This run uses the IHP SG13G2 PDK with a modified .lib file. The gates' delay, capacitance and power values were changed, so the results differ from those of the original IHP SG13G2. The other PDK files (.lef, .gds, wire RC) are unchanged.

## src/rtl/fsm_10111_sync_tx_if.sv

```systemverilog
// Frame transmitter handshake and serial line bundle.
interface fsm_10111_sync_tx_if #(
  parameter int unsigned DATA_W = 8
);
  logic              start;
  logic [DATA_W-1:0] data_in;
  logic              ready;
  logic              tx_bit;
  logic              tx_valid;
  logic              stuff;
  logic              done;

  modport master (
    output start, data_in,
    input  ready, tx_bit, tx_valid, stuff, done
  );

  modport slave (
    input  start, data_in,
    output ready, tx_bit, tx_valid, stuff, done
  );
endinterface

```

## src/rtl/fsm_10111_sync_tx.sv

```systemverilog
// Serial frame transmitter: sync word, bit-stuffed payload, idle gap.
// Stuffing keeps the sync word from reappearing anywhere after the sync field.
module fsm_10111_sync_tx #(
  parameter int unsigned            PAT_LEN    = 5,
  parameter logic [PAT_LEN-1:0]     PATTERN    = PAT_LEN'(5'b10111),
  parameter int unsigned            DATA_W     = 8,
  parameter int unsigned            GAP_CYCLES = 2
) (
  input  logic                    clk,
  input  logic                    rst,
  fsm_10111_sync_tx_if.slave      bus
);

  localparam int unsigned HIST_W  = PAT_LEN - 1;
  localparam int unsigned SHIFT_W = PAT_LEN + DATA_W;
  localparam int unsigned MAX_A   = (PAT_LEN > DATA_W) ? PAT_LEN : DATA_W;
  localparam int unsigned MAX_CNT = (MAX_A > GAP_CYCLES) ? MAX_A : GAP_CYCLES;
  localparam int unsigned CNT_W   = $clog2(MAX_CNT + 1);

  // A stuff bit goes out whenever the history equals the sync word minus its last bit.
  localparam logic [HIST_W-1:0] STUFF_HIST = PATTERN[PAT_LEN-1:1];
  localparam logic              STUFF_BIT  = ~PATTERN[0];

  typedef enum logic [1:0] {
    S_IDLE,
    S_SYNC,
    S_DATA,
    S_GAP
  } state_e;

  state_e              state_q, state_d;
  logic [CNT_W-1:0]    cnt_q, cnt_d;
  logic [SHIFT_W-1:0]  shreg_q, shreg_d;
  logic [HIST_W-1:0]   hist_q, hist_d;
  logic                ready_q, ready_d;
  logic                tx_bit_q, tx_bit_d;
  logic                tx_valid_q, tx_valid_d;
  logic                stuff_q, stuff_d;
  logic                done_q, done_d;

  // State and registered outputs
  always_ff @(posedge clk) begin
    if (rst) begin
      state_q    <= S_IDLE;
      cnt_q      <= '0;
      shreg_q    <= '0;
      hist_q     <= '0;
      ready_q    <= 1'b1;
      tx_bit_q   <= 1'b0;
      tx_valid_q <= 1'b0;
      stuff_q    <= 1'b0;
      done_q     <= 1'b0;
    end else begin
      state_q    <= state_d;
      cnt_q      <= cnt_d;
      shreg_q    <= shreg_d;
      hist_q     <= hist_d;
      ready_q    <= ready_d;
      tx_bit_q   <= tx_bit_d;
      tx_valid_q <= tx_valid_d;
      stuff_q    <= stuff_d;
      done_q     <= done_d;
    end
  end

  // Next state and the line values presented after the coming edge
  always_comb begin
    state_d    = state_q;
    cnt_d      = cnt_q;
    shreg_d    = shreg_q;
    hist_d     = hist_q;
    ready_d    = 1'b0;
    tx_bit_d   = 1'b0;
    tx_valid_d = 1'b0;
    stuff_d    = 1'b0;
    done_d     = 1'b0;

    unique case (state_q)
      S_IDLE: begin
        ready_d = 1'b1;
        if (bus.start && ready_q) begin
          // Sync word and payload share one MSB-first shifter.
          ready_d = 1'b0;
          shreg_d = {PATTERN, bus.data_in};
          cnt_d   = '0;
          state_d = S_SYNC;
        end
      end

      S_SYNC: begin
        tx_valid_d = 1'b1;
        tx_bit_d   = shreg_q[SHIFT_W-1];
        shreg_d    = {shreg_q[SHIFT_W-2:0], 1'b0};
        hist_d     = {hist_q[HIST_W-2:0], tx_bit_d};
        if (cnt_q == CNT_W'(PAT_LEN - 1)) begin
          cnt_d   = '0;
          state_d = S_DATA;
        end else begin
          cnt_d = cnt_q + CNT_W'(1);
        end
      end

      S_DATA: begin
        tx_valid_d = 1'b1;
        if (hist_q == STUFF_HIST) begin
          // Payload bit is held; only the stuff bit goes out this slot.
          stuff_d  = 1'b1;
          tx_bit_d = STUFF_BIT;
        end else begin
          tx_bit_d = shreg_q[SHIFT_W-1];
          shreg_d  = {shreg_q[SHIFT_W-2:0], 1'b0};
          if (cnt_q == CNT_W'(DATA_W - 1)) begin
            done_d  = 1'b1;
            cnt_d   = '0;
            state_d = (GAP_CYCLES == 0) ? S_IDLE : S_GAP;
          end else begin
            cnt_d = cnt_q + CNT_W'(1);
          end
        end
        hist_d = {hist_q[HIST_W-2:0], tx_bit_d};
      end

      S_GAP: begin
        hist_d = {hist_q[HIST_W-2:0], 1'b0};
        if (cnt_q == CNT_W'(GAP_CYCLES - 1)) begin
          cnt_d   = '0;
          state_d = S_IDLE;
        end else begin
          cnt_d = cnt_q + CNT_W'(1);
        end
      end

      default: begin
        state_d = S_IDLE;
        cnt_d   = '0;
      end
    endcase
  end

  assign bus.ready    = ready_q;
  assign bus.tx_bit   = tx_bit_q;
  assign bus.tx_valid = tx_valid_q;
  assign bus.stuff    = stuff_q;
  assign bus.done     = done_q;

endmodule

```

## src/flat_wrapper.sv

```systemverilog
// flat-port wrapper written by rule: the top's interface ports become plain ports
module fsm_10111_sync_tx_flat 
#(
  parameter int unsigned            PAT_LEN    = 5,
  parameter logic [PAT_LEN-1:0]     PATTERN    = PAT_LEN'(5'b10111),
  parameter int unsigned            DATA_W     = 8,
  parameter int unsigned            GAP_CYCLES = 2
)
  (clk, rst, bus_start, bus_data_in, bus_ready, bus_tx_bit, bus_tx_valid, bus_stuff, bus_done);
  fsm_10111_sync_tx_if #(.DATA_W(DATA_W)) bus_i ();
  input  logic clk;
  input  logic rst;
  input wire logic [$bits(bus_i.start)-1:0] bus_start;
  input wire logic [$bits(bus_i.data_in)-1:0] bus_data_in;
  output wire logic [$bits(bus_i.ready)-1:0] bus_ready;
  output wire logic [$bits(bus_i.tx_bit)-1:0] bus_tx_bit;
  output wire logic [$bits(bus_i.tx_valid)-1:0] bus_tx_valid;
  output wire logic [$bits(bus_i.stuff)-1:0] bus_stuff;
  output wire logic [$bits(bus_i.done)-1:0] bus_done;
  assign bus_i.start = bus_start;
  assign bus_i.data_in = bus_data_in;
  assign bus_ready = bus_i.ready;
  assign bus_tx_bit = bus_i.tx_bit;
  assign bus_tx_valid = bus_i.tx_valid;
  assign bus_stuff = bus_i.stuff;
  assign bus_done = bus_i.done;
  fsm_10111_sync_tx #(.PAT_LEN(PAT_LEN), .PATTERN(PATTERN), .DATA_W(DATA_W), .GAP_CYCLES(GAP_CYCLES)) u_core (.clk(clk), .rst(rst), .bus(bus_i));
endmodule
```

## config.mk

```make
export PLATFORM = ihp-sg13g2
export DESIGN_NAME = fsm_10111_sync_tx_flat
export DESIGN_NICKNAME = d
export VERILOG_FILES = /design/src/rtl/fsm_10111_sync_tx_if.sv /design/src/rtl/fsm_10111_sync_tx.sv /design/src/flat_wrapper.sv
export SDC_FILE = /design/constraint.sdc
export NUM_CORES = 1
export LEC_CHECK = 0
export BUFFER_PORTS_ARGS = -buffer_cell sg13g2_buf_4
export CAP_MARGIN = 15
export CORE_MARGIN = 20
export CORE_UTILIZATION = 53
export CTS_CLUSTER_SIZE = 5
export DETAILED_ROUTE_END_ITERATION = 8
export LIB_FILES = /design/modified/sg13g2_stdcell_typ_1p20V_25C.lib
export PLACE_DENSITY = 0.86
export REMOVE_ABC_BUFFERS = 1
export SKIP_CTS_REPAIR_TIMING = 1
export SLEW_MARGIN = 20
export SYNTH_ARGS = -nofsm -noshare
export SYNTH_HDL_FRONTEND = slang
export SYNTH_SLANG_ARGS = --single-unit
```

## constraint.sdc

```tcl
create_clock -name clk -period 1.7 [get_ports clk]
set_input_delay 0.34 -clock clk [delete_from_list [all_inputs] [get_ports clk]]
set_output_delay 0.34 -clock clk [all_outputs]
set_load 0.005 [all_outputs]
```

## ihp-sg13g2_excerpts/config.mk

```make
# Excerpt of ihp-sg13g2/config.mk
# A value set with ?= is a default, which the design's own settings replace.
export DONT_USE_CELLS += \
sg13g2_lgcp_1 \
sg13g2_sighold \
sg13g2_slgcp_1 \
sg13g2_dfrbp_2
export IO_PLACER_V ?= Metal2
export IO_PLACER_H ?= Metal3
export MIN_ROUTING_LAYER    ?= Metal2
export MAX_ROUTING_LAYER    ?= Metal5
```

## ihp-sg13g2_excerpts/tech.lef

```lef
# Excerpt of ihp-sg13g2/lef/sg13g2_tech.lef
LAYER Metal1
  TYPE ROUTING ;
  DIRECTION HORIZONTAL ;
  PITCH 0.42 ;
  WIDTH 0.16 ;
END Metal1
LAYER Metal2
  TYPE ROUTING ;
  DIRECTION VERTICAL ;
  PITCH 0.48 ;
  WIDTH 0.20 ;
END Metal2
LAYER Metal3
  TYPE ROUTING ;
  DIRECTION HORIZONTAL ;
  PITCH 0.42 ;
  WIDTH 0.20 ;
END Metal3
LAYER Metal4
  TYPE ROUTING ;
  DIRECTION VERTICAL ;
  PITCH 0.48 ;
  WIDTH 0.20 ;
END Metal4
LAYER Metal5
  TYPE ROUTING ;
  DIRECTION HORIZONTAL ;
  PITCH 0.42 ;
  WIDTH 0.20 ;
END Metal5
# Excerpt of ihp-sg13g2/lef/sg13g2_stdcell.lef
SITE CoreSite
  CLASS CORE ;
  SIZE 0.48 BY 3.78 ;
END CoreSite
```

## ihp-sg13g2_excerpts/setRC.tcl

```tcl
# Excerpt of ihp-sg13g2/setRC.tcl
# Resistance in kohm and capacitance in pF, per um of wire. Final timing uses extracted values instead.
set_layer_rc -layer Metal2 -resistance 2.53519E-03 -capacitance 1.69121E-04
set_layer_rc -layer Metal3 -resistance 1.54329E-03 -capacitance 1.82832E-04
set_layer_rc -layer Metal4 -resistance 6.31424E-04 -capacitance 1.66454E-04
set_layer_rc -layer Metal5 -resistance 6.84051E-04 -capacitance 8.57431E-05
set_wire_rc -signal -resistance 2.07259E-03 -capacitance 1.73072E-04
set_wire_rc -clock -resistance 2.48603E-03 -capacitance 1.44812E-04
```

## ihp-sg13g2_excerpts/modified/cells.lib

```liberty
/* modified .lib (not the original values) */
/* Excerpt of the modified library that the flow read. Cells: for some kinds of gate, the type with
   the most total area after synthesis of run 1. Some cells of the worst setup path after layout of
   run 1 are included. Delay tables are given for some arcs of that path, cut to the rows and
   columns near its slews and loads. Of an arc's conditions, only those that set its delay on the
   path are kept. Further tables are examples, with their first few index points only. Everything
   else is left out. */
/* /design/modified/sg13g2_stdcell_typ_1p20V_25C.lib (modified) */
library (sg13g2_stdcell_typ_1p20V_25C) {
  delay_model : table_lookup;
  capacitive_load_unit (1,pf);
  leakage_power_unit : "1pW";
  time_unit : "1ns";
  voltage_unit : "1V";
  input_threshold_pct_fall : 50;
  input_threshold_pct_rise : 50;
  nom_voltage : 1.2;
  output_threshold_pct_fall : 50;
  output_threshold_pct_rise : 50;
  slew_lower_threshold_pct_fall : 20;
  slew_lower_threshold_pct_rise : 20;
  slew_upper_threshold_pct_fall : 80;
  slew_upper_threshold_pct_rise : 80;
  power_lut_template (POWER_7x7ds1) {
    variable_1 : input_transition_time;
    variable_2 : total_output_net_capacitance;
  }
  lu_table_template (TIMING_DELAY_7x7ds1) {
    variable_1 : input_net_transition;
    variable_2 : total_output_net_capacitance;
  }
  power_lut_template (passive_POWER_7x1ds1) {
    variable_1 : input_transition_time;
  }
  cell (sg13g2_a221oi_1) {
    area : 14.5152;
    cell_leakage_power : 113.656;
    pin (Y) {
      direction : "output";
      function : "!((A1*A2)+(B1*B2)+C1)";
      timing () {
        related_pin : "A1";
        timing_sense : negative_unate;
        timing_type : combinational;
        when : "(A2 * B1 * !B2 * !C1)";
        cell_rise (TIMING_DELAY_7x7ds1) {
          index_1 ("0.0186, 0.0966");
          index_2 ("0.001, 0.0234");
          values ( \
            "0.176203, 0.507127", \
            "0.222976, 0.55737" \
          );
        }
      }
      internal_power () {
        related_pin : "C1";
        rise_power (POWER_7x7ds1) {
          index_1 ("0.0186, 0.0966, 0.174");
          index_2 ("0.001, 0.0234");
          values ( \
            "0.00390789, 0.00423555", \
            "0.00375765, 0.00398495", \
            "0.00389879, 0.00399014" \
          );
        }
      }
    }
    pin (A1) {
      direction : "input";
      capacitance : 0.00376752;
    }
    pin (A2) {
      direction : "input";
      capacitance : 0.00381314;
    }
    pin (B1) {
      direction : "input";
      capacitance : 0.00371415;
    }
    pin (B2) {
      direction : "input";
      capacitance : 0.00383615;
    }
    pin (C1) {
      direction : "input";
      capacitance : 0.00362699;
    }
  }
  cell (sg13g2_and2_2) {
    area : 10.8864;
    pin (X) {
      direction : "output";
      function : "(A*B)";
      timing () {
        related_pin : "A";
        timing_sense : positive_unate;
        timing_type : combinational;
        cell_fall (TIMING_DELAY_7x7ds1) {
          index_1 ("0.0186, 0.0966, 0.174");
          index_2 ("0.001, 0.0468");
          values ( \
            "0.103186, 0.198018", \
            "0.159651, 0.256044", \
            "0.19839, 0.297807" \
          );
        }
      }
    }
    pin (A) {
      direction : "input";
      capacitance : 0.00256403;
    }
    pin (B) {
      direction : "input";
      capacitance : 0.00257875;
    }
  }
  cell (sg13g2_and3_1) {
    area : 12.7008;
    cell_leakage_power : 126.129;
    pin (X) {
      direction : "output";
      function : "(A*B*C)";
    }
    pin (A) {
      direction : "input";
      capacitance : 0.00256108;
    }
    pin (B) {
      direction : "input";
      capacitance : 0.00253955;
    }
    pin (C) {
      direction : "input";
      capacitance : 0.0025477;
    }
  }
  cell (sg13g2_buf_1) {
    area : 7.2576;
    pin (X) {
      direction : "output";
      function : "A";
      timing () {
        related_pin : "A";
        timing_sense : positive_unate;
        timing_type : combinational;
        cell_fall (TIMING_DELAY_7x7ds1) {
          index_1 ("0.0186, 0.0966, 0.174");
          index_2 ("0.001, 0.0234, 0.039");
          values ( \
            "0.0548062, 0.112207, 0.148485", \
            "0.0889006, 0.147821, 0.184168", \
            "0.109638, 0.170003, 0.206463" \
          );
        }
      }
    }
    pin (A) {
      direction : "input";
      capacitance : 0.00221812;
    }
  }
  cell (sg13g2_buf_4) {
    area : 14.5152;
    cell_leakage_power : 215.907;
    pin (X) {
      direction : "output";
      function : "A";
    }
    pin (A) {
      direction : "input";
      capacitance : 0.00362811;
    }
  }
  cell (sg13g2_dfrbpq_1) {
    area : 48.9888;
    cell_leakage_power : 336.941;
    pin (Q) {
      direction : "output";
      function : "IQ";
    }
    pin (CLK) {
      direction : "input";
      capacitance : 0.00390525;
      internal_power () {
        rise_power (passive_POWER_7x1ds1) {
          index_1 ("0.0186, 0.0966, 0.174");
          values ( \
            "0.0106049, 0.0102341, 0.0102594" \
          );
        }
      }
    }
    pin (D) {
      direction : "input";
      capacitance : 0.00200166;
    }
    pin (RESET_B) {
      direction : "input";
      capacitance : 0.00717219;
    }
    ff (IQ,IQN) {
      clear : "RESET_B'";
      clocked_on : "CLK";
      next_state : "D";
    }
  }
  cell (sg13g2_dfrbpq_2) {
    area : 50.8032;
    pin (Q) {
      direction : "output";
      function : "IQ";
      timing () {
        related_pin : "CLK";
        timing_sense : non_unate;
        timing_type : rising_edge;
        cell_fall (TIMING_DELAY_7x7ds1) {
          index_1 ("0.0186, 0.0966");
          index_2 ("0.001, 0.0468");
          values ( \
            "0.308573, 0.423963", \
            "0.37809, 0.493347" \
          );
        }
      }
    }
    pin (CLK) {
      direction : "input";
      capacitance : 0.00391847;
    }
    pin (D) {
      direction : "input";
      capacitance : 0.00200682;
    }
    pin (RESET_B) {
      direction : "input";
      capacitance : 0.00723432;
    }
    ff (IQ,IQN) {
      clear : "RESET_B'";
      clocked_on : "CLK";
      next_state : "D";
    }
  }
  cell (sg13g2_inv_1) {
    area : 5.4432;
    cell_leakage_power : 42.2121;
    pin (Y) {
      direction : "output";
      function : "!(A)";
      timing () {
        related_pin : "A";
        timing_sense : negative_unate;
        timing_type : combinational;
        cell_rise (TIMING_DELAY_7x7ds1) {
          index_1 ("0.0186, 0.0966, 0.174");
          index_2 ("0.001, 0.0234, 0.039");
          values ( \
            "0.0335205, 0.138382, 0.208863", \
            "0.0649284, 0.207628, 0.280917", \
            "0.0806187, 0.262479, 0.344316" \
          );
        }
      }
    }
    pin (A) {
      direction : "input";
      capacitance : 0.0028101;
    }
  }
  cell (sg13g2_mux2_1) {
    area : 18.144;
    cell_leakage_power : 157.657;
    pin (X) {
      direction : "output";
      function : "(!S*A0)+(S*A1)";
      timing () {
        related_pin : "A0";
        timing_sense : positive_unate;
        timing_type : combinational;
        cell_rise (TIMING_DELAY_7x7ds1) {
          index_1 ("0.0186, 0.0966");
          index_2 ("0.001, 0.0234");
          values ( \
            "0.115866, 0.219437", \
            "0.16795, 0.272008" \
          );
        }
      }
    }
    pin (A0) {
      direction : "input";
      capacitance : 0.00272494;
    }
    pin (A1) {
      direction : "input";
      capacitance : 0.00282692;
    }
    pin (S) {
      direction : "input";
      capacitance : 0.0049493;
    }
  }
  cell (sg13g2_nand2_1) {
    area : 7.2576;
    cell_leakage_power : 50.3723;
    pin (Y) {
      direction : "output";
      function : "!(A*B)";
      internal_power () {
        related_pin : "B";
        rise_power (POWER_7x7ds1) {
          index_1 ("0.0186, 0.0966");
          index_2 ("0.001, 0.0234");
          values ( \
            "0.00262787, 0.00282663", \
            "0.00242235, 0.00264324" \
          );
        }
      }
    }
    pin (A) {
      direction : "input";
      capacitance : 0.00328996;
    }
    pin (B) {
      direction : "input";
      capacitance : 0.00339506;
    }
  }
  cell (sg13g2_nand3b_1) {
    area : 12.7008;
    pin (Y) {
      direction : "output";
      function : "!(!A_N*B*C)";
      timing () {
        related_pin : "A_N";
        timing_sense : positive_unate;
        timing_type : combinational;
        cell_fall (TIMING_DELAY_7x7ds1) {
          index_1 ("0.0186, 0.0966, 0.174");
          index_2 ("0.001, 0.0234, 0.039");
          values ( \
            "0.113461, 0.318945, 0.457993", \
            "0.160486, 0.365999, 0.505445", \
            "0.189427, 0.39505, 0.534776" \
          );
        }
      }
    }
    pin (A_N) {
      direction : "input";
      capacitance : 0.00253372;
    }
    pin (B) {
      direction : "input";
      capacitance : 0.00338932;
    }
    pin (C) {
      direction : "input";
      capacitance : 0.00340842;
    }
  }
  cell (sg13g2_nor2_1) {
    area : 7.2576;
    cell_leakage_power : 64.6803;
    pin (Y) {
      direction : "output";
      function : "!(A+B)";
      timing () {
        related_pin : "A";
        timing_sense : negative_unate;
        timing_type : combinational;
        cell_rise (TIMING_DELAY_7x7ds1) {
          index_1 ("0.0186, 0.0966");
          index_2 ("0.001, 0.0234");
          values ( \
            "0.0474011, 0.195396", \
            "0.07414, 0.230565" \
          );
        }
      }
    }
    pin (A) {
      direction : "input";
      capacitance : 0.00282783;
    }
    pin (B) {
      direction : "input";
      capacitance : 0.00271473;
    }
  }
  cell (sg13g2_o21ai_1) {
    area : 9.072;
    cell_leakage_power : 101.312;
    pin (Y) {
      direction : "output";
      function : "!((A1+A2)*B1)";
      timing () {
        related_pin : "A1";
        timing_sense : negative_unate;
        timing_type : combinational;
        cell_rise (TIMING_DELAY_7x7ds1) {
          index_1 ("0.0186, 0.0966, 0.174");
          index_2 ("0.001, 0.0234");
          values ( \
            "0.0721888, 0.241517", \
            "0.102976, 0.276515", \
            "0.122995, 0.306466" \
          );
        }
      }
    }
    pin (A1) {
      direction : "input";
      capacitance : 0.00387728;
    }
    pin (A2) {
      direction : "input";
      capacitance : 0.00384169;
    }
    pin (B1) {
      direction : "input";
      capacitance : 0.00369107;
    }
  }
  cell (sg13g2_or2_1) {
    area : 9.072;
    cell_leakage_power : 97.6607;
    pin (X) {
      direction : "output";
      function : "(A+B)";
    }
    pin (A) {
      direction : "input";
      capacitance : 0.00323406;
    }
    pin (B) {
      direction : "input";
      capacitance : 0.00300923;
    }
  }
  cell (sg13g2_or3_1) {
    area : 12.7008;
    pin (X) {
      direction : "output";
      function : "(A+B+C)";
      timing () {
        related_pin : "A";
        timing_sense : positive_unate;
        timing_type : combinational;
        cell_rise (TIMING_DELAY_7x7ds1) {
          index_1 ("0.174, 0.3294");
          index_2 ("0.001, 0.0234, 0.039");
          values ( \
            "0.139901, 0.212484, 0.258298", \
            "0.182748, 0.258032, 0.30348" \
          );
        }
      }
    }
    pin (A) {
      direction : "input";
      capacitance : 0.00339844;
    }
    pin (B) {
      direction : "input";
      capacitance : 0.0033112;
    }
    pin (C) {
      direction : "input";
      capacitance : 0.00314803;
    }
  }
  cell (sg13g2_tiehi) {
    area : 7.2576;
    cell_leakage_power : 72.5826;
    pin (L_HI) {
      direction : "output";
      function : "1";
    }
  }
  cell (sg13g2_xnor2_1) {
    area : 14.5152;
    cell_leakage_power : 202.558;
    pin (Y) {
      direction : "output";
      function : "!(A^B)";
      timing () {
        related_pin : "A";
        timing_sense : non_unate;
        timing_type : combinational;
        cell_rise (TIMING_DELAY_7x7ds1) {
          index_1 ("0.0186, 0.0966, 0.174");
          index_2 ("0.001, 0.0234");
          values ( \
            "0.104441, 0.357917", \
            "0.157321, 0.419679", \
            "0.190171, 0.473025" \
          );
        }
      }
    }
    pin (A) {
      direction : "input";
      capacitance : 0.00668993;
    }
    pin (B) {
      direction : "input";
      capacitance : 0.00605509;
    }
  }
}
```

Results with the modified .lib:
The excerpt's cells in the synthesized netlist of run 1
instances and area
  cell type                      count  area (µm²)
  dfrbpq_1                       28     1,371.7
  a221oi_1                       11     159.7
  nand2_1                        22     159.7
  mux2_1                         8      145.2
  nor2_1                         10     72.6
  o21ai_1                        7      63.5
  buf_4                          4      58.1
  inv_1                          10     54.4
  and3_1                         3      38.1
  xnor2_1                        2      29.0
  buf_1                          3      21.8
  or2_1                          2      18.1
  nand3b_1                       1      12.7
  or3_1                          1      12.7
  and2_2                         1      10.9
  tiehi                          1      7.3
  types not in the excerpt (20)  62     638.6
  all cells                      176    2,874.0

Cell delays on the worst setup path of the routed design of run 1
Loads are pin plus wire capacitance. Wire resistance can move a delay away from a plain table lookup.

start of the path
  path type = flip-flop to flip-flop
  clock arrival at the launching flip-flop = 0.2092 ns

arcs
  cell type  timing arc  transitions  input wire delay (ns)  slew at the input (ns)  load (pF)  cell delay (ns)
  dfrbpq_2   CLK->Q      rise->fall   0.0000                 0.0599                  0.0269     0.4103
  nand3b_1   A_N->Y      fall->fall   0.0004                 0.0993                  0.0091     0.2357
  and2_2     A->X        fall->fall   0.0001                 0.1552                  0.0169     0.2232
  buf_1      A->X        fall->fall   0.0002                 0.0643                  0.0111     0.1010
  a221oi_1   A1->Y       fall->rise   0.0001                 0.0456                  0.0095     0.3184
  or3_1      A->X        rise->rise   0.0002                 0.2986                  0.0047     0.1867

at the end point
  arrival time = 1.6856 ns
  data required time = 1.6992 ns
  setup slack = 0.0136 ns

Results with the modified .lib:
==> run_summary.xml, run 1 <==
<?xml version="1.0" encoding="UTF-8"?>
<metrics>
  <group name="status">
    <metric name="status" unit="">completed</metric>
  </group>
  <group name="cts">
    <metric name="insertion_delay" unit="ns">0.21</metric>
    <metric name="tritoncts" unit="">built</metric>
    <metric name="clock_tree.root_cell" unit="">sg13g2_buf_4</metric>
    <metric name="clock_tree_sinks" unit="">28</metric>
    <metric name="cts_made_buffers" unit="">5</metric>
    <metric name="cts-htree-levels" unit="">2</metric>
    <metric name="path_clk_slew" unit="ns">0.06</metric>
    <metric name="ctsLongestPathBuffers" unit="">2</metric>
  </group>
  <group name="worst_setup_path">
    <metric name="regToRegSetupSlack" unit="ns">0.01</metric>
    <metric name="timing.critical_path.cells" unit="">nand3b_1 -&gt; and2_2 -&gt; buf_1 -&gt; a221oi_1 -&gt; or3_1</metric>
    <metric name="cp_num_buf_inv" unit="">1</metric>
    <metric name="nature_of_the_critical_path_startpoint" unit="">register</metric>
    <metric name="worst-path-max-fanout" unit="">5</metric>
    <metric name="timing.critical_path.to_type" unit="">register</metric>
    <metric name="req_time_crit_path" unit="ns">1.70</metric>
    <metric name="worst_path_dominant_cell_family" unit="">simple AND/OR/NAND/NOR gates</metric>
    <metric name="worstPathArrival" unit="ns">1.69</metric>
    <metric name="worst-setup-path-type" unit="">reg -&gt; reg</metric>
    <metric name="max_stage_delay" unit="ns">0.41</metric>
    <metric name="critical_path.slowest_cell" unit="">sg13g2_dfrbpq_2</metric>
  </group>
  <group name="logic_synthesis">
    <metric name="synth.lib_cells_used.distinct" unit="">36</metric>
    <metric name="post_synth_and_or_nand_nor_area_fraction" unit="%">22.2</metric>
    <metric name="ys_ff_latch" unit="">28</metric>
    <metric name="synth_top_cells_by_area" unit="">sg13g2_dfrbpq_1, sg13g2_a221oi_1, sg13g2_nand2_1</metric>
    <metric name="syn_inst" unit="">176</metric>
    <metric name="ys_seq_area_share" unit="%">47.7</metric>
    <metric name="yosys.area_share.xor_xnor" unit="%">1.01</metric>
    <metric name="compound_gate_fraction_of_synth_area" unit="%">15.5</metric>
    <metric name="netlist_area_before_placement" unit="um2">2870</metric>
    <metric name="synth_top_area_share" unit="%">47.7</metric>
    <metric name="synth.mux.area_fraction" unit="%">5.75</metric>
    <metric name="synth_area_leader_cell" unit="">sg13g2_dfrbpq_1</metric>
    <metric name="main_combinational_cell_family_by_area_after_synthesis" unit="">simple AND/OR/NAND/NOR gates</metric>
    <metric name="post_synth.cell_area_avg" unit="um2">16.3</metric>
    <metric name="yosys_warnings" unit="">1</metric>
  </group>
  <group name="place">
    <metric name="number_of_buffer_cells_added_on_primary_ports" unit="">15</metric>
    <metric name="dp_hpwl" unit="mm">4.10</metric>
    <metric name="dpl.cell_count" unit="">233</metric>
    <metric name="place_congestion" unit="">0.453</metric>
  </group>
  <group name="global_route">
    <metric name="grt_overflow_total" unit="">0</metric>
    <metric name="grt_usage" unit="%">5.89</metric>
    <metric name="maximum_number_of_pins_on_one_net_before_global_route_repair" unit="">9</metric>
    <metric name="grt_pass1_vias" unit="">1390</metric>
    <metric name="antenna_found_initial" unit="">0</metric>
    <metric name="grt_first_pass_wirelength" unit="mm">8.45</metric>
  </group>
  <group name="detailed_routing">
    <metric name="route.detailed.wl_per_inst" unit="um">21.3</metric>
    <metric name="detail-route-antenna-nets" unit="">0</metric>
    <metric name="route.detailed.vias_per_inst" unit="">5.96</metric>
    <metric name="drt-initial-drc-count" unit="">92</metric>
    <metric name="vias" unit="">1467</metric>
    <metric name="wirelength" unit="mm">5.24</metric>
    <metric name="drc" unit="">0</metric>
    <metric name="firstDrtPassIters" unit="">4</metric>
  </group>
  <group name="floorplanning">
    <metric name="ioPinCount" unit="">16</metric>
    <metric name="floorplan.die_area" unit="um2">12900</metric>
    <metric name="floorplan.die.height" unit="um">114</metric>
    <metric name="die_w" unit="um">114</metric>
    <metric name="num_tap_cells" unit="">0</metric>
    <metric name="initial_utilization" unit="%">57.5</metric>
    <metric name="coreArea" unit="um2">5000</metric>
    <metric name="floorplan.rows" unit="">18</metric>
  </group>
  <group name="sta">
    <metric name="final-max-slew-violation-count" unit="">0</metric>
    <metric name="finalHoldViolCount" unit="">0</metric>
    <metric name="setup_repair_after_global_routing_missed_its_margin" unit="">true</metric>
    <metric name="finClkSkew" unit="ns">0.00571</metric>
    <metric name="maxSlewHeadroom" unit="%">88.1</metric>
    <metric name="max_clock_freq" unit="MHz">593</metric>
    <metric name="timing.final.crit_share" unit="%">99.2</metric>
    <metric name="setup_violations" unit="">0</metric>
    <metric name="tightest_slew" unit="ns">0.299</metric>
    <metric name="number_of_max_fanout_violations_in_the_final_report" unit="">0</metric>
    <metric name="final_period_minus_worst_setup_slack" unit="ns">1.69</metric>
  </group>
  <group name="final_layout">
    <metric name="multiInputGateArea" unit="um2">1300</metric>
    <metric name="fin_nets" unit="">259</metric>
    <metric name="post_route_cells_drive_above_1_share" unit="%">21.1</metric>
    <metric name="final-instance-count-excl-fill" unit="">246</metric>
    <metric name="n_fill_cell" unit="">244</metric>
    <metric name="area_growth" unit="%">23.2</metric>
    <metric name="diodes" unit="">0</metric>
    <metric name="seqCellArea" unit="um2">1390</metric>
    <metric name="utilization_of_the_core_after_routing" unit="%">70.8</metric>
  </group>
  <group name="pwr">
    <metric name="power_per_cell_area" unit="nW/um2">569</metric>
    <metric name="static_leakage" unit="nW">112</metric>
    <metric name="irDropWorstVdd" unit="mV">3.94</metric>
  </group>
  <group name="hold_path">
    <metric name="timing.hold.worst.class" unit="">in -&gt; reg</metric>
  </group>
  <group name="job">
    <metric name="max_cap_viol_count" unit="">0</metric>
  </group>
</metrics>
[synthesized netlist by cell type, drive strengths merged]
master  count
and4        1
or4         1
and2        2
and3        3
tiehi       1
buf        12
o21ai       7
nand3b      1
xnor2       2
nand3       3
dfrbpq     28
nor2       10
inv        12
nor2b       9
or2         2
nand2b     10
a21o        4
a221oi     11
or3         1
nor4        2
a22oi       1
a21oi      17
nor3        3
nand2      23
nand4       1
mux2        9
[worst register-to-register path: cells and delay by family (launching register included)]
family / cells / stage delay [ns]
compound gates: 1 / 0.32
buf+inv: 1 / 0.10
simple gates: 3 / 0.65
flops: 1 / 0.41
[area by class of cell]
class | count | area share [%]
Sequential cell | 28 | 39.2
Multi-Input combinational cell | 123 | 36.7
Timing Repair Buffer | 50 | 14.1
Tie cell | 28 | 5.74
Inverter | 12 | 2.26
Clock buffer | 5 | 2.05
[placed cells by master, fill, tap and decap left out, types with 3 or more instances in the layout]
master	instances
sg13g2_buf_4	21
sg13g2_and3_1	3
sg13g2_a21oi_1	12
sg13g2_nor2b_1	8
sg13g2_inv_1	10
sg13g2_nand3_1	3
sg13g2_dfrbpq_1	20
sg13g2_a21o_1	4
sg13g2_buf_2	11
sg13g2_mux2_1	8
sg13g2_dfrbpq_2	8
sg13g2_a221oi_1	11
sg13g2_a21oi_2	5
sg13g2_nor3_1	3
sg13g2_o21ai_1	7
sg13g2_nand2_1	22
sg13g2_tiehi	28
sg13g2_nor2_1	10
sg13g2_nand2b_1	10
sg13g2_buf_1	23
[worst paths after layout]
kind                                   from                             end  cells past startpoint
max          u_core.state_q[1]$_SDFFE_PP0P_    u_core.cnt_q[2]$_SDFFE_PP0P_                      5
min                          bus_data_in[0]  u_core.shreg_q[0]$_SDFFE_PP0P_                      3
max reg2reg  u_core.state_q[1]$_SDFFE_PP0P_    u_core.cnt_q[2]$_SDFFE_PP0P_                      5
min reg2reg   u_core.hist_q[3]$_SDFFE_PP0P_     u_core.bus.stuff$_SDFF_PP0_                      2
[state kept, by name (all words and copies together), names as in the netlist]
register             count
u_core.bus.ready         1
u_core.bus.tx_bit        1
u_core.shreg_q          13
u_core.bus.done          1
u_core.state_q           2
u_core.cnt_q             4
u_core.hist_q            4
u_core.bus.stuff         1
u_core.bus.tx_valid      1
[routing by layer]
layer | wire length (um) | track usage, % | vias to the layer above
Metal1 | - | - | 745
Metal2 | 2860 | 16.9 | 632
Metal3 | 1880 | 7.44 | 86
Metal4 | 474 | 0.530 | 4
Metal5 | 28 | 0 | -
[where the power goes]
| part | switching, mW | internal, mW |
|---|---|---|
| logic | 0.306 | 0.335 |
| clock network | 0.157 | 0.133 |
| registers | 0.0489 | 1.03 |
[metrics by stage]
step	setup TNS (ns)	setup WS, ns	instance area, um2	power (mW)	hold slack [ns]
3_5_place_dp	-0.475	-0.0850	3350	1.67	0.588
5_1_grt	-0.223	-0.0570	3540	2.11	0.473
4_1_cts	-0.902	-0.127	3420	1.96	0.482
2_1_floorplan	-8.47	-0.660	2930	1.50	0.441
6_report	0	0.0136	3540	2.01	0.484
3_3_place_gp	-0.289	-0.0751	3350	1.64	0.569
[cell families after synthesis]
kind of cell	Yosys count
xor+xnor	2
simple gates	72
other cells	1
buf+inv	24
flops	28
compound gates	40
mux	9
No activity file was read; power rests on OpenSTA's default activity.
==> run 2: changes to the inputs <==
--- a/config.mk
+++ b/config.mk
@@ -5,9 +5,8 @@
 export SDC_FILE = /design/constraint.sdc
 export NUM_CORES = 1
 export LEC_CHECK = 0
-export BUFFER_PORTS_ARGS = -buffer_cell sg13g2_buf_4
+export BUFFER_PORTS_ARGS = -buffer_cell sg13g2_buf_1
 export CAP_MARGIN = 15
-export CORE_MARGIN = 20
 export CORE_UTILIZATION = 53
 export CTS_CLUSTER_SIZE = 5
 export DETAILED_ROUTE_END_ITERATION = 8
Results with the modified .lib:
==> run 2 against run 1 <==
Net effect:
- count of clock-buffer cells in the layout is the same
- clock power about the same
- utilization is 5.6 points lower
- sequential cell count unchanged
- first-iteration DRC count fell by 8.7%
- design area down 3.5%
- final cell count did not move
- global-route usage fell by 0.53 points
- critical endpoint is now u_core.cnt_q[1]$_SDFFE_PP0P_
- largest cell class unchanged
- largest power group unchanged
- highest routed layer is now Metal4
==> run_summary.xml, run 2 (synthesis gave the netlist of run 1 again) <==
<?xml version="1.0" encoding="UTF-8"?>
<metrics>
  <group name="floorplanning">
    <metric name="die_w" unit="um">109</metric>
    <metric name="floorplan.die_area" unit="um2">11800</metric>
    <metric name="initial_utilization" unit="%">54.8</metric>
    <metric name="ioPinCount" unit="">16</metric>
    <metric name="floorplan.die.height" unit="um">109</metric>
    <metric name="num_tap_cells" unit="">0</metric>
    <metric name="coreArea" unit="um2">5240</metric>
    <metric name="floorplan.rows" unit="">19</metric>
  </group>
  <group name="cts">
    <metric name="cts_made_buffers" unit="">5</metric>
    <metric name="ctsLongestPathBuffers" unit="">2</metric>
    <metric name="clock_tree_sinks" unit="">28</metric>
    <metric name="path_clk_slew" unit="ns">0.06</metric>
    <metric name="insertion_delay" unit="ns">0.21</metric>
    <metric name="clock_tree.root_cell" unit="">sg13g2_buf_4</metric>
    <metric name="tritoncts" unit="">built</metric>
    <metric name="cts-htree-levels" unit="">2</metric>
  </group>
  <group name="pwr">
    <metric name="power_per_cell_area" unit="nW/um2">580</metric>
    <metric name="irDropWorstVdd" unit="mV">3.11</metric>
    <metric name="power.total" unit="mW">1.98</metric>
    <metric name="static_leakage" unit="nW">139</metric>
  </group>
  <group name="sta">
    <metric name="max_clock_freq" unit="MHz">610</metric>
    <metric name="final-max-slew-violation-count" unit="">0</metric>
    <metric name="maxSlewHeadroom" unit="%">87.7</metric>
    <metric name="finClkSkew" unit="ns">0.00660</metric>
    <metric name="setup_violations" unit="">0</metric>
    <metric name="finalHoldViolCount" unit="">0</metric>
    <metric name="tightest_slew" unit="ns">0.307</metric>
    <metric name="setup_ws" unit="ns">0.0607</metric>
    <metric name="fin_setup_tns" unit="ns">0</metric>
    <metric name="final_period_minus_worst_setup_slack" unit="ns">1.64</metric>
    <metric name="number_of_max_fanout_violations_in_the_final_report" unit="">0</metric>
    <metric name="setup_repair_after_global_routing_missed_its_margin" unit="">true</metric>
    <metric name="timing.final.crit_share" unit="%">96.4</metric>
  </group>
  <group name="worst_setup_path">
    <metric name="timing.critical_path.to_type" unit="">register</metric>
    <metric name="worst-path-max-fanout" unit="">5</metric>
    <metric name="worst-setup-path-type" unit="">reg -&gt; reg</metric>
    <metric name="critical_path.slowest_cell" unit="">sg13g2_dfrbpq_2</metric>
    <metric name="max_stage_delay" unit="ns">0.41</metric>
    <metric name="timing.critical_path.cells" unit="">nand3b_1 -&gt; and2_2 -&gt; a221oi_1 -&gt; a21o_1</metric>
    <metric name="req_time_crit_path" unit="ns">1.69</metric>
    <metric name="regToRegSetupSlack" unit="ns">0.06</metric>
    <metric name="nature_of_the_critical_path_startpoint" unit="">register</metric>
    <metric name="worstPathArrival" unit="ns">1.63</metric>
  </group>
  <group name="place">
    <metric name="place_worst_setup_slack" unit="ns">0.0170</metric>
    <metric name="dp_hpwl" unit="mm">3.39</metric>
    <metric name="dpl_cell_area" unit="um2">3270</metric>
    <metric name="place_congestion" unit="">0.467</metric>
    <metric name="number_of_buffer_cells_added_on_primary_ports" unit="">15</metric>
  </group>
  <group name="global_route">
    <metric name="antenna_found_initial" unit="">0</metric>
    <metric name="maximum_number_of_pins_on_one_net_before_global_route_repair" unit="">9</metric>
    <metric name="grt_overflow_total" unit="">0</metric>
    <metric name="grt_pass1_vias" unit="">1314</metric>
    <metric name="grt_first_pass_wirelength" unit="mm">7.29</metric>
    <metric name="grt_usage" unit="%">5.36</metric>
  </group>
  <group name="detailed_routing">
    <metric name="drc" unit="">0</metric>
    <metric name="route.detailed.wl_per_inst" unit="um">17.9</metric>
    <metric name="wirelength" unit="mm">4.41</metric>
    <metric name="detail-route-antenna-nets" unit="">0</metric>
    <metric name="vias" unit="">1348</metric>
    <metric name="route.detailed.vias_per_inst" unit="">5.48</metric>
    <metric name="drt-initial-drc-count" unit="">84</metric>
    <metric name="firstDrtPassIters" unit="">4</metric>
  </group>
  <group name="final_layout">
    <metric name="largest_reg_flops" unit="">13</metric>
    <metric name="most_flops_register" unit="">u_core.shreg_q</metric>
    <metric name="area_growth" unit="%">18.9</metric>
    <metric name="layout.cells.most_common" unit="">sg13g2_buf_1</metric>
    <metric name="utilization_of_the_core_after_routing" unit="%">65.2</metric>
    <metric name="diodes" unit="">0</metric>
    <metric name="layout_top_registers" unit="">u_core.shreg_q (13), u_core.cnt_q (4), u_core.hist_q (4)</metric>
    <metric name="n_fill_cell" unit="">272</metric>
    <metric name="fin_nets" unit="">259</metric>
    <metric name="post_route_cells_drive_above_1_share" unit="%">11.0</metric>
    <metric name="postLayoutCellArea" unit="um2">3420</metric>
    <metric name="top_library_cells_by_usage_in_the_layout_fill_and_taps_aside" unit="">sg13g2_buf_1, sg13g2_tiehi, sg13g2_dfrbpq_1</metric>
  </group>
  <group name="hold_path">
    <metric name="timing.hold.worst.class" unit="">in -&gt; reg</metric>
  </group>
  <group name="status">
    <metric name="status" unit="">completed</metric>
  </group>
  <group name="job">
    <metric name="max_cap_viol_count" unit="">0</metric>
  </group>
</metrics>
## run 2: changes by cell type in the layout (fill, tap and decap cells not counted)
| cell | before | now |
|---|---|---|
| sg13g2_dfrbpq_2 | 8 | 5 |
| sg13g2_buf_8 | 0 | 1 |
| sg13g2_buf_4 | 21 | 6 |
| sg13g2_buf_1 | 23 | 42 |
| sg13g2_dfrbpq_1 | 20 | 23 |
| sg13g2_a21oi_2 | 5 | 2 |
| sg13g2_buf_2 | 11 | 6 |
| sg13g2_a21oi_1 | 12 | 15 |
## run 2: final cells by class
cell class,count,area [um2],share of cell area (%)
timing repair buffer,50,397,11.6
multi-input combinational,123,1280,37.5
tie,28,203,5.95
clock buffer,5,72.6,2.12
sequential,28,1380,40.4
inverter,12,79.8,2.34
## run 2: per-layer routing
metal	global-route usage [%]	routed length (um)
Metal2	14.6	2480
Metal3	7.79	1790
Metal4	0	152
Metal5	0	0
## run 2: path summary, 6_finish.rpt
kind / cells past startpoint / startpoint / to
min reg2reg: 1 / u_core.shreg_q[12]$_SDFFE_PP0P_ / u_core.bus.tx_bit$_SDFF_PP0_
min: 3 / bus_data_in[0] / u_core.shreg_q[0]$_SDFFE_PP0P_
max: 4 / u_core.state_q[1]$_SDFFE_PP0P_ / u_core.cnt_q[1]$_SDFFE_PP0P_
max reg2reg: 4 / u_core.state_q[1]$_SDFFE_PP0P_ / u_core.cnt_q[1]$_SDFFE_PP0P_
## run 2: critical path: cells and delay by family (launching register included)
kind | cells | cell delay [ns]
compound gates | 2 | 0.49
flops | 1 | 0.41
simple gates | 2 | 0.52
## run 2: stage by stage
step | hold WS, ns | instances
6_report | 0.510 | 246
5_1_grt | 0.530 | 246
4_1_cts | 0.509 | 239
3_5_place_dp | 0.572 | 234
3_3_place_gp | 0.575 | 234
2_1_floorplan | 0.441 | 191
## run 2: report_power, final
group / switching [mW] / total (mW) / internal, mW
Combinational: 0.287 / 0.619 / 0.333
Clock: 0.156 / 0.289 / 0.133
Sequential: 0.0451 / 1.07 / 1.03
Total: 0.488 / 1.98 / 1.49
==> run 3: changes to the inputs <==
--- a/config.mk
+++ b/config.mk
@@ -7,11 +7,11 @@
 export LEC_CHECK = 0
 export BUFFER_PORTS_ARGS = -buffer_cell sg13g2_buf_1
 export CAP_MARGIN = 15
-export CORE_UTILIZATION = 53
+export CORE_UTILIZATION = 60
 export CTS_CLUSTER_SIZE = 5
 export DETAILED_ROUTE_END_ITERATION = 8
 export LIB_FILES = /design/modified/sg13g2_stdcell_typ_1p20V_25C.lib
-export PLACE_DENSITY = 0.86
+export PLACE_DENSITY = 0.92
 export REMOVE_ABC_BUFFERS = 1
 export SKIP_CTS_REPAIR_TIMING = 1
 export SLEW_MARGIN = 20
==> constraint.sdc (replaced) <==
create_clock -name clk -period 1.9 [get_ports clk]
set_input_delay 0.38 -clock clk [delete_from_list [all_inputs] [get_ports clk]]
set_output_delay 0.38 -clock clk [all_outputs]
set_load 0.005 [all_outputs]
Results with the modified .lib:
==> run 3 against run 2 <==
Net effect:
- global-route usage is 0.96 points higher
- hold slack better by 0.0091 ns
- critical path depth is 2 higher
- setup slack better by 0.028 ns
- critical endpoint is now u_core.shreg_q[5]$_SDFFE_PP0P_
- largest power group unchanged
==> run_summary.xml, run 3 (synthesis gave the netlist of run 1 again) <==
<?xml version="1.0" encoding="UTF-8"?>
<metrics>
  <group name="global_route">
    <metric name="grt_pass1_vias" unit="">1312</metric>
    <metric name="antenna_found_initial" unit="">0</metric>
    <metric name="grt_overflow_total" unit="">0</metric>
    <metric name="grt_usage" unit="%">6.32</metric>
    <metric name="grt_first_pass_wirelength" unit="mm">7.67</metric>
    <metric name="maximum_number_of_pins_on_one_net_before_global_route_repair" unit="">9</metric>
  </group>
  <group name="cts">
    <metric name="clock_tree.root_cell" unit="">sg13g2_buf_2</metric>
    <metric name="tritoncts" unit="">built</metric>
    <metric name="ctsLongestPathBuffers" unit="">2</metric>
    <metric name="insertion_delay" unit="ns">0.23</metric>
    <metric name="clock_tree_sinks" unit="">28</metric>
    <metric name="cts-htree-levels" unit="">2</metric>
    <metric name="cts_made_buffers" unit="">5</metric>
    <metric name="path_clk_slew" unit="ns">0.10</metric>
  </group>
  <group name="sta">
    <metric name="number_of_max_fanout_violations_in_the_final_report" unit="">0</metric>
    <metric name="max_clock_freq" unit="MHz">552</metric>
    <metric name="setup_violations" unit="">0</metric>
    <metric name="finClkSkew" unit="ns">0.0154</metric>
    <metric name="maxSlewHeadroom" unit="%">87.3</metric>
    <metric name="fin_setup_tns" unit="ns">0</metric>
    <metric name="tightest_slew" unit="ns">0.318</metric>
    <metric name="final_period_minus_worst_setup_slack" unit="ns">1.81</metric>
    <metric name="timing.final.crit_share" unit="%">95.3</metric>
    <metric name="final-max-slew-violation-count" unit="">0</metric>
    <metric name="setup_repair_after_global_routing_missed_its_margin" unit="">false</metric>
    <metric name="finalHoldViolCount" unit="">0</metric>
  </group>
  <group name="detailed_routing">
    <metric name="route.detailed.wl_per_inst" unit="um">19.3</metric>
    <metric name="detail-route-antenna-nets" unit="">0</metric>
    <metric name="route.detailed.vias_per_inst" unit="">5.70</metric>
    <metric name="wirelength" unit="mm">4.52</metric>
    <metric name="firstDrtPassIters" unit="">4</metric>
    <metric name="vias" unit="">1333</metric>
    <metric name="drt-initial-drc-count" unit="">115</metric>
    <metric name="drc" unit="">0</metric>
  </group>
  <group name="final_layout">
    <metric name="fin_nets" unit="">247</metric>
    <metric name="final-instance-count-excl-fill" unit="">234</metric>
    <metric name="layout.cells.most_common" unit="">sg13g2_buf_1</metric>
    <metric name="multiInputGateArea" unit="um2">1280</metric>
    <metric name="layout_top_registers" unit="">u_core.shreg_q (13), u_core.cnt_q (4), u_core.hist_q (4)</metric>
    <metric name="post_route_cells_drive_above_1_share" unit="%">7.69</metric>
    <metric name="top_library_cells_by_usage_in_the_layout_fill_and_taps_aside" unit="">sg13g2_buf_1, sg13g2_tiehi, sg13g2_dfrbpq_1</metric>
    <metric name="n_fill_cell" unit="">208</metric>
    <metric name="most_flops_register" unit="">u_core.shreg_q</metric>
    <metric name="diodes" unit="">0</metric>
    <metric name="area_growth" unit="%">13.5</metric>
    <metric name="seqCellArea" unit="um2">1380</metric>
    <metric name="largest_reg_flops" unit="">13</metric>
    <metric name="postLayoutCellArea" unit="um2">3260</metric>
  </group>
  <group name="worst_setup_path">
    <metric name="timing.critical_path.to_type" unit="">register</metric>
    <metric name="max_stage_delay" unit="ns">0.43</metric>
    <metric name="worst-setup-path-type" unit="">reg -&gt; reg</metric>
    <metric name="nature_of_the_critical_path_startpoint" unit="">register</metric>
    <metric name="worst-path-max-fanout" unit="">7</metric>
    <metric name="req_time_crit_path" unit="ns">1.91</metric>
    <metric name="worstPathArrival" unit="ns">1.83</metric>
    <metric name="critical_path.slowest_cell" unit="">sg13g2_dfrbpq_2</metric>
    <metric name="timing.critical_path.cells" unit="">and2_2 -&gt; a21oi_2 -&gt; a22oi_1 -&gt; buf_1 -&gt; buf_2 -&gt; mux2_1</metric>
  </group>
  <group name="status">
    <metric name="status" unit="">completed</metric>
  </group>
  <group name="floorplanning">
    <metric name="ioPinCount" unit="">16</metric>
    <metric name="floorplan.die.height" unit="um">104</metric>
    <metric name="floorplan.die_area" unit="um2">10900</metric>
    <metric name="coreArea" unit="um2">4410</metric>
    <metric name="die_w" unit="um">104</metric>
    <metric name="floorplan.rows" unit="">17</metric>
    <metric name="initial_utilization" unit="%">65.2</metric>
    <metric name="num_tap_cells" unit="">0</metric>
  </group>
  <group name="pwr">
    <metric name="static_leakage" unit="nW">85.4</metric>
    <metric name="power.total" unit="mW">1.64</metric>
    <metric name="power_per_cell_area" unit="nW/um2">504</metric>
    <metric name="irDropWorstVdd" unit="mV">3.35</metric>
  </group>
  <group name="hold_path">
    <metric name="timing.hold.worst.class" unit="">in -&gt; reg</metric>
  </group>
  <group name="place">
    <metric name="dpl_cell_area" unit="um2">3190</metric>
    <metric name="dp_hpwl" unit="mm">3.66</metric>
    <metric name="dpl.cell_count" unit="">227</metric>
    <metric name="number_of_buffer_cells_added_on_primary_ports" unit="">15</metric>
    <metric name="place_congestion" unit="">0.462</metric>
  </group>
  <group name="job">
    <metric name="max_cap_viol_count" unit="">0</metric>
  </group>
</metrics>
-- run 3: power by group --
part	internal (mW)	switching (mW)
combinational	0.243	0.246
sequential	0.913	0.0410
clock	0.0650	0.135
total	1.22	0.422
-- run 3: final cells by class --
class	instances	share of cell area [%]
Inverter	12	2.45
Sequential cell	28	42.3
Multi-Input combinational cell	123	39.1
Timing Repair Buffer	38	8.57
Clock buffer	5	1.39
Tie cell	28	6.23
-- run 3: worst paths after layout --
check | from | to | slack, ns | cells after the start
setup / recovery | u_core.hist_q[0]$_SDFFE_PP0P_ | u_core.shreg_q[5]$_SDFFE_PP0P_ | 0.09 | 6
setup reg to reg | u_core.hist_q[0]$_SDFFE_PP0P_ | u_core.shreg_q[5]$_SDFFE_PP0P_ | 0.09 | 6
hold reg to reg | u_core.shreg_q[12]$_SDFFE_PP0P_ | u_core.bus.tx_bit$_SDFF_PP0_ | 0.62 | 1
hold / removal | bus_data_in[0] | u_core.shreg_q[0]$_SDFFE_PP0P_ | 0.52 | 3
-- run 3: critical path, delay by kind of cell, from the launching register on --
kind	cells	cell delay (ns)
buf+inv	2	0.35
mux	1	0.28
compound gates	2	0.34
flops	1	0.43
simple gates	1	0.19
-- run 3: routing by layer --
metal	vias up	track usage (%)	wire length (um)
Metal1	717	-	-
Metal2	574	16.7	2500
Metal5	-	0	0
Metal3	42	9.53	1860
Metal4	0	0	157
-- run 3: stage by stage --
step                      util, %  setup slack (ns)  hold WS (ns)
after detailed placement     72.4           -0.0233         0.589
after floorplan                 -            -0.460         0.481
after global routing         74.0            0.0332         0.512
after CTS                    73.4           -0.0915         0.511
final                        74.0            0.0892         0.519
after global placement       72.4           -0.0338         0.589
